===== config.mk =====
export PLATFORM = ihp-sg13g2
export DESIGN_NAME = fpu_req_arbiter
export DESIGN_NICKNAME = d
export VERILOG_FILES = /design/src/rtl/fpu_req_arbiter.sv
export SDC_FILE = /design/constraint.sdc
export NUM_CORES = 1
export LEC_CHECK = 0
export BUFFER_PORTS_ARGS = -buffer_cell sg13g2_buf_2
export CAP_MARGIN = 30
export CORE_UTILIZATION = 30
export DETAILED_ROUTE_END_ITERATION = 10
export PLACE_DENSITY = 0.61
export SLEW_MARGIN = 0
export SYNTH_ARGS = -nofsm -noshare
export SYNTH_HDL_FRONTEND = slang
export SYNTH_SLANG_ARGS = --single-unit

===== constraint.sdc =====
create_clock -name clk -period 1.7 [get_ports clk]
set_input_delay 0.34 -clock clk [delete_from_list [all_inputs] [get_ports clk]]
set_output_delay 0.34 -clock clk [all_outputs]
set_load 0.01 [all_outputs]

===== src/rtl/fpu_req_arbiter.sv =====
// Round-robin front end that shares one FPU between NREQ requesters:
// grant, one-cycle start pulse, watchdog-guarded wait for ready, response.
module fpu_req_arbiter #(
    parameter int unsigned NREQ    = 4,
    parameter int unsigned TIMEOUT = 63
) (
    input  logic                      clk,
    input  logic                      rst,
    input  logic [NREQ-1:0]           req_valid,
    input  logic [NREQ*70-1:0]        req_vec,
    output logic [NREQ-1:0]           req_ready,
    output logic                      rsp_valid,
    output logic [$clog2(NREQ)-1:0]   rsp_id,
    output logic [40:0]               rsp_vec,
    output logic                      rsp_timeout,
    output logic                      busy,
    output logic [69:0]               fpu_test_vec,
    input  logic [40:0]               fpu_result_vec
);

    localparam int unsigned IW    = $clog2(NREQ);
    localparam int unsigned VW    = 70;
    localparam int unsigned OW    = 69;
    localparam int unsigned RW    = 41;
    localparam int unsigned CW    = $clog2(TIMEOUT + 1);
    localparam int unsigned RDY_B = 32;

    typedef enum logic [1:0] {
        S_IDLE  = 2'd0,
        S_ISSUE = 2'd1,
        S_WAIT  = 2'd2,
        S_RESP  = 2'd3
    } state_t;

    state_t          state, state_n;
    logic [IW-1:0]   rr, rr_n;
    logic [IW-1:0]   idx, idx_n;
    logic [OW-1:0]   op, op_n;
    logic            start, start_n;
    logic [CW-1:0]   cnt, cnt_n, cnt_inc;
    logic            rsp_valid_n;
    logic [IW-1:0]   rsp_id_n;
    logic [RW-1:0]   rsp_vec_n;
    logic            rsp_timeout_n;
    logic            busy_n;

    logic            gnt_found;
    logic [IW-1:0]   gnt_idx;
    logic [IW-1:0]   cand;
    logic            unused_req_bits;

    // First pending requester at or after rr, wrapping upward
    always_comb begin
        gnt_found = 1'b0;
        gnt_idx   = '0;
        cand      = '0;
        for (int k = 0; k < int'(NREQ); k++) begin
            cand = IW'((int'(rr) + k) % int'(NREQ));
            if (!gnt_found && req_valid[cand]) begin
                gnt_found = 1'b1;
                gnt_idx   = cand;
            end
        end
    end

    // Bit 69 of each request slice carries no meaning
    always_comb begin
        unused_req_bits = 1'b0;
        for (int i = 0; i < int'(NREQ); i++) begin
            unused_req_bits = unused_req_bits ^ req_vec[VW*i + OW];
        end
    end

    always_comb begin
        state_n       = state;
        rr_n          = rr;
        idx_n         = idx;
        op_n          = op;
        start_n       = 1'b0;
        cnt_n         = cnt;
        rsp_valid_n   = 1'b0;
        rsp_id_n      = rsp_id;
        rsp_vec_n     = rsp_vec;
        rsp_timeout_n = rsp_timeout;
        req_ready     = '0;
        cnt_inc       = cnt + CW'(1);

        case (state)
            S_IDLE: begin
                if (gnt_found) begin
                    req_ready[gnt_idx] = 1'b1;
                    idx_n   = gnt_idx;
                    op_n    = req_vec[VW*32'(gnt_idx) +: OW];
                    rr_n    = (gnt_idx == IW'(NREQ - 1)) ? '0 : gnt_idx + IW'(1);
                    start_n = 1'b1;
                    state_n = S_ISSUE;
                end
            end
            S_ISSUE: begin
                cnt_n   = '0;
                state_n = S_WAIT;
            end
            S_WAIT: begin
                cnt_n = cnt_inc;
                // cnt == 0 marks the blanking cycle: ready left over from the previous op
                if (cnt != '0 && fpu_result_vec[RDY_B]) begin
                    rsp_vec_n     = fpu_result_vec;
                    rsp_timeout_n = 1'b0;
                    rsp_valid_n   = 1'b1;
                    rsp_id_n      = idx;
                    state_n       = S_RESP;
                end else if (cnt_inc == CW'(TIMEOUT)) begin
                    rsp_vec_n     = '0;
                    rsp_timeout_n = 1'b1;
                    rsp_valid_n   = 1'b1;
                    rsp_id_n      = idx;
                    state_n       = S_RESP;
                end
            end
            S_RESP: begin
                state_n = S_IDLE;
            end
            default: begin
                state_n = S_IDLE;
            end
        endcase

        busy_n = (state_n != S_IDLE);
    end

    always_ff @(posedge clk or negedge rst) begin
        if (!rst) begin
            state       <= S_IDLE;
            rr          <= '0;
            idx         <= '0;
            op          <= '0;
            start       <= 1'b0;
            cnt         <= '0;
            rsp_valid   <= 1'b0;
            rsp_id      <= '0;
            rsp_vec     <= '0;
            rsp_timeout <= 1'b0;
            busy        <= 1'b0;
        end else begin
            state       <= state_n;
            rr          <= rr_n;
            idx         <= idx_n;
            op          <= op_n;
            start       <= start_n;
            cnt         <= cnt_n;
            rsp_valid   <= rsp_valid_n;
            rsp_id      <= rsp_id_n;
            rsp_vec     <= rsp_vec_n;
            rsp_timeout <= rsp_timeout_n;
            busy        <= busy_n;
        end
    end

    assign fpu_test_vec = {start, op};

endmodule


Word-level counts from Yosys, hierarchy flattened
Cells that the tools add are included. W data, S select, Z words.

Logic and storage cells: 81. Output and inout bits: 120. Input port bits: 327. Bits in registers: 128.

Add/subtract/negate cells: 5. Eq/ne operators: 5. Magnitude comparators: 6. Shift operators: 1. $mul: 1. Reduce and logical (&&, ||, !) cells: 15. Muxes and demuxes: 37.

Operators with widths (count): $shiftx A280 B10 Y69 (1); $mux W41 (2); $mux W2 (10); $mux W1 (16); $lt A2 B3 Y1 const B (5); $pmux W6 S2 (1); $bmux W1 S2 (4); $mul A6 B2 Y8 const A (1); $mux W4 (2); $pmux W2 S4 (1); $add A6 B1 Y6 const B (1); $eq A2 B2 Y1 const B (3); $eq A6 B6 Y1 const B (1); $reduce_bool A2 Y1 (3); $reduce_bool A6 Y1 (1); $logic_and A1 B1 Y1 (5); $add A2 B1 Y2 const B (2); $add A2 B2 Y2 const B (2); $reduce_and A2 Y1 (2); $logic_not A1 Y1 (3); $demux W1 S2 (1); $eq A2 B1 Y1 const B (1); $ge A2 B1 Y1 const B (1); $logic_not A2 Y1 (1).

Depth between registers and ports, before layout
Gate-level depths: netlist of run 1.

Depth after elaboration: 18. Gate-level depth with buffers: 10. Mapped depth without buffers: 6.

Least setup slack after synthesis of run 1
Ideal clock, no wire load.

Kind: input -> output. From: input req_valid[3]. To: output req_ready[1]. Data required time: 1.360 ns. Arrival time: 1.096 ns. Stages: 7. Setup slack: 0.264 ns. Buffers on the path: 3. Cell sequence: buf_4 or2_2 a221oi_1 buf_4 buf_8 inv_1 nor3_1.

Cells in the longest elaborated chain, start to end: 18. Elaborated cells between the ends (all ways): 29. Those cells by class: order compare (2); mux (20); reduce/logical (7).

RTL lines: start: declaration (RTL line 9) `input logic [NREQ-1:0] req_valid,`; $bmux W1 S2 (RTL line 59) `if (!gnt_found && req_valid[cand]) begin`; $mux W1 (not written as such) (RTL line 59); $mux W1 (RTL line 59); $logic_not A1 Y1 (RTL line 59); $logic_and A1 B1 Y1 (RTL line 59); $mux W1 (RTL line 59); $logic_not A1 Y1 (RTL line 59); $logic_and A1 B1 Y1 (RTL line 59); (+2 left out); $logic_and A1 B1 Y1 (RTL line 59); $mux W2 (RTL line 59); $lt A2 B3 Y1 (not written as such) or $ge A2 B1 Y1 (tied branches) (RTL line 91) `req_ready[gnt_idx] = 1'b1;`; $logic_and A1 B1 Y1 (not written as such) (RTL line 91); $mux W1 (not written as such) (RTL line 91); $demux W1 S2 (RTL line 91); $mux W4 * (RTL line 90) `if (gnt_found) begin`; $mux W4 * (RTL line 88) `case (state)`; end: declaration (RTL line 11) `output logic [NREQ-1:0] req_ready,`.

Every way passes the cells marked *; elsewhere a longest branch is shown, timed or not. The select of a mux whose other input is x is not followed.

Worst setup path after layout of run 1
From: register rr[1]. To: output req_ready[0].

Cells in the longest elaborated chain, start to end: 18. Elaborated cells between the ends (all ways): 32. Those cells by class: add/sub (3); order compare (2); mux (20); reduce/logical (7).

RTL lines: start: declaration (RTL line 36) `logic [IW-1:0] rr, rr_n;`; start signal: assignment (RTL line 146) `rr <= rr_n;`; branches (longest 16 deep; another with $lt A2 B3 Y1); $mux W4 * (RTL line 90); $mux W4 * (RTL line 88).

Mark *: on every way between the ends. The select of a mux whose other input is x is not followed.

==> flow_summary.ini, run 1 <==
[outcome]
status = finished, violations left
violations_in_the_final_reports = fanout limit

[setup_path]
worst_ep_arrival_time_ns = 1.26
reg2reg_slack_ns = 0.23
r2r_start = rr[1]$_DFFE_PN0P_
setup.worst_path.end_class = output port
worstSetupPathType = flip-flop to output port
reg2regPathDepth = 7
timing.critical_path.from = rr[1]$_DFFE_PN0P_
cp-start-kind = flip-flop
worst-path-max-fanout = 8
required_ns = 1.36

[sta]
finalClockSkew_ns = 0.01698
timing.final.setup_violations = 0
fin_crit_ns = 1.597
tightest_slew_ns = 0.2750
relSlewSlack_pct = 89.03
max_fanout_violation_count = 1
setup_slack_ns = 0.1026
rsz_0062_raised_after_global_routing = no
tns_ns = 0
slew_violations = 0
post-route-period-util_pct = 93.96
maxClockFrequency_mhz = 626.0
final_hold_violations = 0

[cells_and_area]
final_net_count = 1863
fillers = 3105
area.growth.synth_to_final_pct = 38.87
n_antenna_cell = 0
postLayoutCoreUtil_pct = 42.66
area.sequential_um2 = 6271
drive_gt1_share_pct = 38.79
multi_input_area_um2 = 7236

[pwr]
switching_power_total_w = 0.005164
power.share.sequential_pct = 37.5
switching_share_pct = 30.07
power_per_cell_area_nw_per_um2 = 822.6
p_int_w = 0.01201
largest_vdd_supply_drop_v = 0.01085
power_frac_clock_pct = 23.2
p_comb_share_pct = 39.3
power.static_leakage_nw = 1885

[placed_design]
placement.setup.worst_slack_ns = -0.01027
gpl.final_weighted_congestion = 0.5950
port_buffers = 442
dp_hpwl_mm = 40.98

[global_routing]
wire_length_of_the_first_global_routing_pass_mm = 70.37
globalRouteOverflowTotal = 0
vias_in_the_first_global_route = 9248
antenna_violations_before_repair = 0
total_routing_usage_gr_pct = 9.423
grt_max_degree = 17

[synth]
netlist.area_leader.share_pct = 41.72
synth_nets = 1298
synth_area_leaders = sg13g2_dfrbpq_1 42%, sg13g2_a21oi_1 12%, sg13g2_a21o_1 6.3%, sg13g2_nor2_1 5.8%, sg13g2_mux2_2 5.6%
yosysWarningCount = 1
mean_instance_size_in_the_synthesized_netlist_um2 = 15.48
synth_top_area_cell = sg13g2_dfrbpq_1
ys_ff_latch = 128
netlist_area_um2 = 15030
syn-instance-count = 971
ys_types = 33
synth_sequential_area_ratio_pct = 41.72

[route]
drt_drc_violations_left = 0
final_antenna_net_count = 0
drt_pass1_iterations = 5
vias_per_cell = 5.821
routed_wire_length_per_instance_um = 32.49
vias = 8929
dr.first_iter.drc_count = 473
totalWireLength_mm = 49.84

[cts]
post_cts_hold_buffer_count = 0
cts_sinks = 128
clk_latency_ns = 0.38
clk_path_buf_depth = 3
cts_htree_levels = 5
tritoncts.num_buffers = 49
clkSlewWorstSetupHoldPaths_ns = 0.03
cts_tree = done
root_buffer_selected_by_cts = sg13g2_buf_8

[die]
die_w_um = 258.8
tap-cell-count = 0
fp.coreArea_um2 = 48930
rows = 58
die_area_um2 = 67000
die_height_um = 258.8
io_pins = 447
initial_core_util_pct = 30.72

[job]
cap_violations = 0

[hold_path]
hold-path-cell-count = 3
hold_path.startpoint = fpu_result_vec[37]
holdCritPathClass = input port to flip-flop
## critical path, stage by stage, from the launching register on
cell             delay, ns
sg13g2_dfrbpq_1       0.20
sg13g2_buf_4          0.13
sg13g2_o21ai_1        0.06
sg13g2_a221oi_1       0.16
sg13g2_buf_2          0.12
sg13g2_buf_8          0.09
sg13g2_nor2_1         0.04
sg13g2_buf_2          0.09
## path summary, 6_finish.rpt
check	to
worst max-delay path	req_ready[0]
worst min-delay path	rsp_vec[37]$_DFFE_PN0P_
worst max register to register	op[34]$_DFFE_PN0P_
worst min register to register	rsp_timeout$_DFFE_PN0P_
max in group asynchronous	rsp_vec[17]$_DFFE_PN0P_
min in group asynchronous	op[58]$_DFFE_PN0P_
## cells by family after synthesis
logic type	share of synthesized area [%]
buf+inv	10.28
compound gates	24.60
xor+xnor	0.1931
flops	41.72
mux	9.319
simple gates	13.88
## cells in the final DEF (no fill, tap or decap), types with 16 or more instances in the layout
| cell type | count |
|---|---|
| sg13g2_a22oi_1 | 42 |
| sg13g2_dfrbpq_1 | 128 |
| sg13g2_mux2_1 | 31 |
| sg13g2_o21ai_1 | 53 |
| sg13g2_buf_16 | 16 |
| sg13g2_buf_1 | 112 |
| sg13g2_buf_2 | 466 |
| sg13g2_a21o_1 | 75 |
| sg13g2_a21oi_1 | 192 |
| sg13g2_nand2b_1 | 32 |
| sg13g2_nand2_1 | 52 |
| sg13g2_nor2_1 | 121 |
| sg13g2_nor2b_1 | 29 |
| sg13g2_mux2_2 | 42 |
| sg13g2_inv_1 | 47 |
| sg13g2_buf_8 | 50 |
## metal layers
layer	global-route usage (%)	share of wire [%]	vias up	wire length, um
Metal5	0	0	-	0
Metal3	14.88	43	213	21560
Metal2	23.24	53	4143	26440
Metal4	0.3999	3.7	0	1836
Metal1	-	-	4573	-
## area by class of cell
class	instances	share of cell area, %
Clock buffer	49	7.206
Timing Repair Buffer	605	26.76
Multi-Input combinational cell	702	34.66
Inverter	50	1.330
Sequential cell	128	30.04
## metrics by stage
step                      total power (W)  hold slack [ns]  instances  instance area (um^2)
after floorplan                   0.01074           0.2911        971                 15030
after global placement            0.01307           0.2822       1482                 19310
after detailed placement          0.01319           0.2911       1482                 19310
after CTS                         0.01726           0.1207       1534                 20850
after global routing              0.01822          0.06431       1534                 20870
final                             0.01717           0.1412       1534                 20870
## synth_stat cells, drive strengths merged
cell type,instances
a21o,75
a21oi,193
a221oi,4
a22oi,42
and2,3
and3,1
buf,91
dfrbpq,128
inv,50
mux2,73
nand2,52
nand2b,32
nand3,2
nand3b,1
nand4,1
nor2,122
nor2b,30
nor3,7
nor4,2
o21ai,53
or2,5
or3,1
or4,1
xor2,2
## sequential cells by signal, indices dropped and copies added, names as in the netlist, 2 cells and up
register / cells
rsp_vec: 41
idx: 2
rr: 2
state: 2
cnt: 6
rsp_id: 2
op: 69
## repair_timing
| action | CTS | global route |
|---|---|---|
| setup buffers | 3 | 0 |
| endpoints found under the setup margin | 4 | 3 |
| pin swaps | 2 | 2 |
| gates resized for setup | 3 | 5 |
| hold endpoints to repair | 0 | 0 |
## power groups by stage
stage / Clock (W) / Combinational, W / Sequential [W]
finish: 0.00398 / 0.00675 / 0.00645
global route: 0.00422 / 0.00745 / 0.00655
CTS: 0.00403 / 0.00678 / 0.00645
detailed placement: 0 / 0.00673 / 0.00646
global placement: 0 / 0.00663 / 0.00643
floorplan: 0 / 0.00412 / 0.00661
Note: power is estimated with default switching activity, not from simulation.
==> run 2, diff against run 1 <==
--- a/config.mk
+++ b/config.mk
@@ -10,6 +10,7 @@
 export CORE_UTILIZATION = 30
 export DETAILED_ROUTE_END_ITERATION = 10
 export PLACE_DENSITY = 0.61
+export RECOVER_POWER = 25
 export SLEW_MARGIN = 0
 export SYNTH_ARGS = -nofsm -noshare
 export SYNTH_HDL_FRONTEND = slang
==> flow_summary.ini, run 2 (same netlist as run 1, synthesis figures left out) <==
[outcome]
status = finished, violations left
violations_in_the_final_reports = fanout limit

[setup_path]
cp-start-kind = flip-flop
required_ns = 1.36
worstSetupPathType = flip-flop to output port
crit_slowest_cell = sg13g2_dfrbpq_1
critical_path.most_common_cell = sg13g2_buf_2
setup.worst_path.end_class = output port
timing.critical_path.slowest_cell_delay_ns = 0.20
worst-path-max-fanout = 8
reg2reg_slack_ns = 0.23
worst_ep_arrival_time_ns = 1.26
worstPathCellList = buf_4, o21ai_1, a221oi_1, buf_2, buf_8, nor2_1, buf_2

[route]
wl_on_metal2_mm = 26.51
dr_wl_metal3_mm = 21.65
vias_per_cell = 5.814
routed_wire_length_per_instance_um = 32.55
vias = 8918
routed-wl-metal4_mm = 1.755
final_antenna_net_count = 0
drt_pass1_iterations = 5
totalWireLength_mm = 49.93
drt_drc_violations_left = 0
dr.first_iter.drc_count = 515

[cells_and_area]
n_antenna_cell = 0
final_net_count = 1863
final_cell_mix = 461 x sg13g2_buf_2, 192 x sg13g2_a21oi_1, 128 x sg13g2_dfrbpq_1, 121 x sg13g2_nor2_1, 117 x sg13g2_buf_1
most_frequent_standard_cell_in_the_layout_excluding_fill_and_tap_cells = sg13g2_buf_2
final-instance-count-excl-fill = 1534
registers.top_by_ff_count = op
area.growth.synth_to_final_pct = 38.81
postLayoutCoreUtil_pct = 42.64
largest_registers = op: 69 flops, rsp_vec: 41 flops, cnt: 6 flops
drive_gt1_share_pct = 38.46
max_reg_flops = 69

[global_routing]
globalRouteOverflowTotal = 0
wire_length_of_the_first_global_routing_pass_mm = 70.37
antenna_violations_before_repair = 0
grt_max_degree = 17
total_routing_usage_gr_pct = 9.423
vias_in_the_first_global_route = 9248

[sta]
tightest_slew_ns = 0.2892
final_hold_violations = 0
finalClockSkew_ns = 0.01665
relSlewSlack_pct = 88.47
fin_crit_ns = 1.599
post-route-period-util_pct = 94.04
timing.final.setup_violations = 0
maxClockFrequency_mhz = 625.5
finalHoldWorstSlack_ns = 0.1413
rsz_0062_raised_after_global_routing = no
max_fanout_violation_count = 1
slew_violations = 0

[cts]
root_buffer_selected_by_cts = sg13g2_buf_8
cts_htree_levels = 5
cts_tree = done
cts_sinks = 128
tritoncts.num_buffers = 49
clkSlewWorstSetupHoldPaths_ns = 0.03
clk_path_buf_depth = 3
post_cts_hold_buffer_count = 0
clk_latency_ns = 0.38

[die]
fp.coreArea_um2 = 48930
tap-cell-count = 0
die_area_um2 = 67000
die_w_um = 258.8
initial_core_util_pct = 30.72
rows = 58
die_height_um = 258.8
io_pins = 447

[job]
cap_violations = 0

[placed_design]
gpl.final_weighted_congestion = 0.5950
port_buffers = 442
place_inst = 1482
dp_hpwl_mm = 40.98

[hold_path]
holdCritPathClass = input port to flip-flop

[pwr]
largest_vdd_supply_drop_v = 0.01082
power_per_cell_area_nw_per_um2 = 823.2
power.static_leakage_nw = 1886
-- run 2: changes by cell type in the layout (fill, tap and decap cells not counted) --
cell and delta:
sg13g2_buf_1 +5, sg13g2_buf_2 -5
-- run 2: metal layers --
metal | vias up | global-route usage, % | share of wire, %
Metal5 | - | 0 | 0.016
Metal4 | 2 | 0.3999 | 3.5
Metal3 | 201 | 14.88 | 43
Metal2 | 4141 | 23.24 | 53
Metal1 | 4574 | - | -
-- run 2: per-stage QoR --
step | cell area [um^2] | setup TNS (ns) | total power (W) | worst slack [ns]
floorplan | 15030 | 0 | 0.01074 | 0.2640
detailed placement | 19310 | -0.01520 | 0.01319 | -0.01027
CTS | 20850 | 0 | 0.01726 | 0.01965
finish | 20870 | 0 | 0.01718 | 0.1013
global route | 20870 | 0 | 0.01822 | 0.01125
global placement | 19310 | 0 | 0.01307 | 0.03256
-- run 2: cell type report --
type / count / area [um^2]
inverter: 50 / 277.6
timing repair buffer: 605 / 5577
fill: 3104 / 28070
sequential: 128 / 6271
clock buffer: 49 / 1504
multi-input combinational: 702 / 7236
-- run 2: report_power, final --
group          internal (W)  switching (W)
logic               0.00324        0.00350
registers           0.00597       0.000474
clock network       0.00279        0.00119
-- run 2: what timing repair did --
action / CTS / global route
gates resized for setup: 3 / 5
pin swaps: 2 / 2
setup buffers: 3 / 0
endpoints found under the setup margin: 4 / 3
-- run 2: critical path: cells and delay by family, from the launching register on --
family / cells / cell delay, ns
buf+inv: 4 / 0.43
compound gates: 2 / 0.22
flops: 1 / 0.20
simple gates: 1 / 0.04
-- run 2: final timing paths --
check,start,endpoint,depth (start not counted)
worst min register to register,rsp_timeout$_DFFE_PN0P_,rsp_timeout$_DFFE_PN0P_,2
min in group asynchronous,rst,op[58]$_DFFE_PN0P_,1
worst min-delay path,fpu_result_vec[37],rsp_vec[37]$_DFFE_PN0P_,3
worst max register to register,rr[1]$_DFFE_PN0P_,op[34]$_DFFE_PN0P_,7
worst max-delay path,rr[1]$_DFFE_PN0P_,req_ready[0],7
max in group asynchronous,rst,op[31]$_DFFE_PN0P_,3
==> run 3, diff against run 2 <==
--- a/config.mk
+++ b/config.mk
@@ -7,6 +7,7 @@
 export LEC_CHECK = 0
 export BUFFER_PORTS_ARGS = -buffer_cell sg13g2_buf_2
 export CAP_MARGIN = 30
+export CORE_ASPECT_RATIO = 0.7
 export CORE_UTILIZATION = 30
 export DETAILED_ROUTE_END_ITERATION = 10
 export PLACE_DENSITY = 0.61
==> flow_summary.ini, run 3 (same netlist as run 1, synthesis figures left out) <==
[cells_and_area]
multi_input_area_um2 = 7229
final_cell_mix = 472 x sg13g2_buf_2, 192 x sg13g2_a21oi_1, 127 x sg13g2_dfrbpq_1, 121 x sg13g2_nor2_1, 118 x sg13g2_buf_1
drive_gt1_share_pct = 38.49
n_antenna_cell = 0
postLayoutCoreUtil_pct = 42.09
max_reg_flops = 69
area.growth.synth_to_final_pct = 38.39
largest_registers = op: 69 flops, rsp_vec: 41 flops, cnt: 6 flops
final_net_count = 1867
registers.top_by_ff_count = op
most_frequent_standard_cell_in_the_layout_excluding_fill_and_tap_cells = sg13g2_buf_2
area.sequential_um2 = 6272
fillers = 3129

[sta]
slew_violations = 0
tightest_slew_ns = 0.2625
final_hold_violations = 0
maxClockFrequency_mhz = 628.5
fin_crit_ns = 1.591
finalHoldWorstSlack_ns = 0.1491
timing.final.setup_violations = 0
post-route-period-util_pct = 93.59
finalClockSkew_ns = 0.006032
max_fanout_violation_count = 1
relSlewSlack_pct = 89.53

[placed_design]
gpl.final_weighted_congestion = 0.6071
dp_hpwl_mm = 40.64
port_buffers = 442

[setup_path]
worst_ep_arrival_time_ns = 1.25
worst-path-max-fanout = 7
worstSetupPathType = flip-flop to output port
setup.worst_path.end = req_ready[0]
cp-start-kind = flip-flop
required_ns = 1.36
reg2reg_slack_ns = 0.25
timing.critical_path.from = rr[1]$_DFFE_PN0P_
r2r_start = rr[1]$_DFFE_PN0P_
setup.worst_path.end_class = output port
reg2regPathDepth = 9
worst_r2r_endpoint = op[67]$_DFFE_PN0P_

[die]
tap-cell-count = 0
initial_core_util_pct = 30.41
die_height_um = 222.3
rows = 49
die_w_um = 302.6
io_pins = 447
fp.coreArea_um2 = 49430
die_area_um2 = 67250

[cts]
cts_tree = done
root_buffer_selected_by_cts = sg13g2_buf_8
clk_path_buf_depth = 3
cts_htree_levels = 5
clkSlewWorstSetupHoldPaths_ns = 0.02
cts_sinks = 128
post_cts_hold_buffer_count = 0
tritoncts.num_buffers = 49
clk_latency_ns = 0.37

[global_routing]
antenna_violations_before_repair = 0
total_routing_usage_gr_pct = 9.270
vias_in_the_first_global_route = 9392
grt_max_degree = 17
globalRouteOverflowTotal = 0
wire_length_of_the_first_global_routing_pass_mm = 70.36

[outcome]
status = finished, violations left
violations_in_the_final_reports = fanout limit

[job]
cap_violations = 0

[route]
vias = 8746
vias_per_cell = 5.687
totalWireLength_mm = 49.11
dr.first_iter.drc_count = 426
routed_wire_length_per_instance_um = 31.93
drt_pass1_iterations = 4
drt_drc_violations_left = 0
final_antenna_net_count = 0

[pwr]
totalPowerFinal_w = 0.01704
largest_vdd_supply_drop_v = 0.01767
power_per_cell_area_nw_per_um2 = 819.2
power.static_leakage_nw = 1927

[hold_path]
holdCritPathClass = input port to flip-flop
hold_path.startpoint = fpu_result_vec[7]
-- run 3: through the flow --
step / worst slack [ns] / area (um^2) / TNS, ns / cells
2_1_floorplan: 0.2640 / 15030 / 0 / 971
3_3_place_gp: -0.1908 / 19250 / -6.945 / 1482
3_5_place_dp: -0.2169 / 19270 / -8.352 / 1484
4_1_cts: 0.004081 / 20810 / 0 / 1536
5_1_grt: -0.002878 / 20800 / -0.002878 / 1538
6_report: 0.1089 / 20800 / 0 / 1538
-- run 3: worst min path at each step --
| stage | end | slack [ns] | cells after the start |
|---|---|---|---|
| after CTS | rsp_vec[7]$_DFFE_PN0P_ | 0.11 | 3 |
| after detailed placement | rsp_timeout$_DFFE_PN0P_ | 0.28 | 2 |
| final | rsp_vec[7]$_DFFE_PN0P_ | 0.15 | 3 |
| after global placement | rsp_timeout$_DFFE_PN0P_ | 0.28 | 2 |
| after floorplan | rsp_timeout$_DFFE_PN0P_ | 0.29 | 2 |
| after global routing | rsp_vec[24]$_DFFE_PN0P_ | 0.12 | 3 |
-- run 3: worst max-delay path: stages (launching register included) --
cell             delay [ns]
sg13g2_dfrbpq_2        0.22
sg13g2_buf_1           0.11
sg13g2_o21ai_1         0.06
sg13g2_a221oi_1        0.21
sg13g2_buf_2           0.14
sg13g2_nor2_1          0.05
sg13g2_buf_2           0.09
-- run 3: power by group --
| group | total (W) | internal (W) | switching (W) |
|---|---|---|---|
| Sequential | 0.00646 | 0.00598 | 0.000487 |
| Combinational | 0.00662 | 0.00319 | 0.00343 |
| Clock | 0.00396 | 0.00279 | 0.00117 |
-- run 3: final cells by class --
class                   instances  share of cell area, %
clock buffers                  49                  7.230
repair buffers                609                  26.55
inverters                      50                  1.326
multi-input cells             702                  34.75
flip-flops and latches        128                  30.15
-- run 3: what timing repair did --
item / 4_1_cts / 5_1_grt
setup buffers: 3 / 2
endpoints found under the setup margin: 17 / 4
gates resized for setup: 3 / 1
pin swaps: 1 / 1
-- run 3: layer usage --
| metal | global-route usage (%) | wire (um) | vias to the layer above | share of wire (%) |
|---|---|---|---|---|
| Metal5 | 0 | 0 | - | 0 |
| Metal4 | 0.3784 | 1092 | 0 | 2.2 |
| Metal3 | 16.04 | 23050 | 128 | 47 |
| Metal2 | 21.27 | 24970 | 4040 | 51 |
| Metal1 | - | - | 4578 | - |
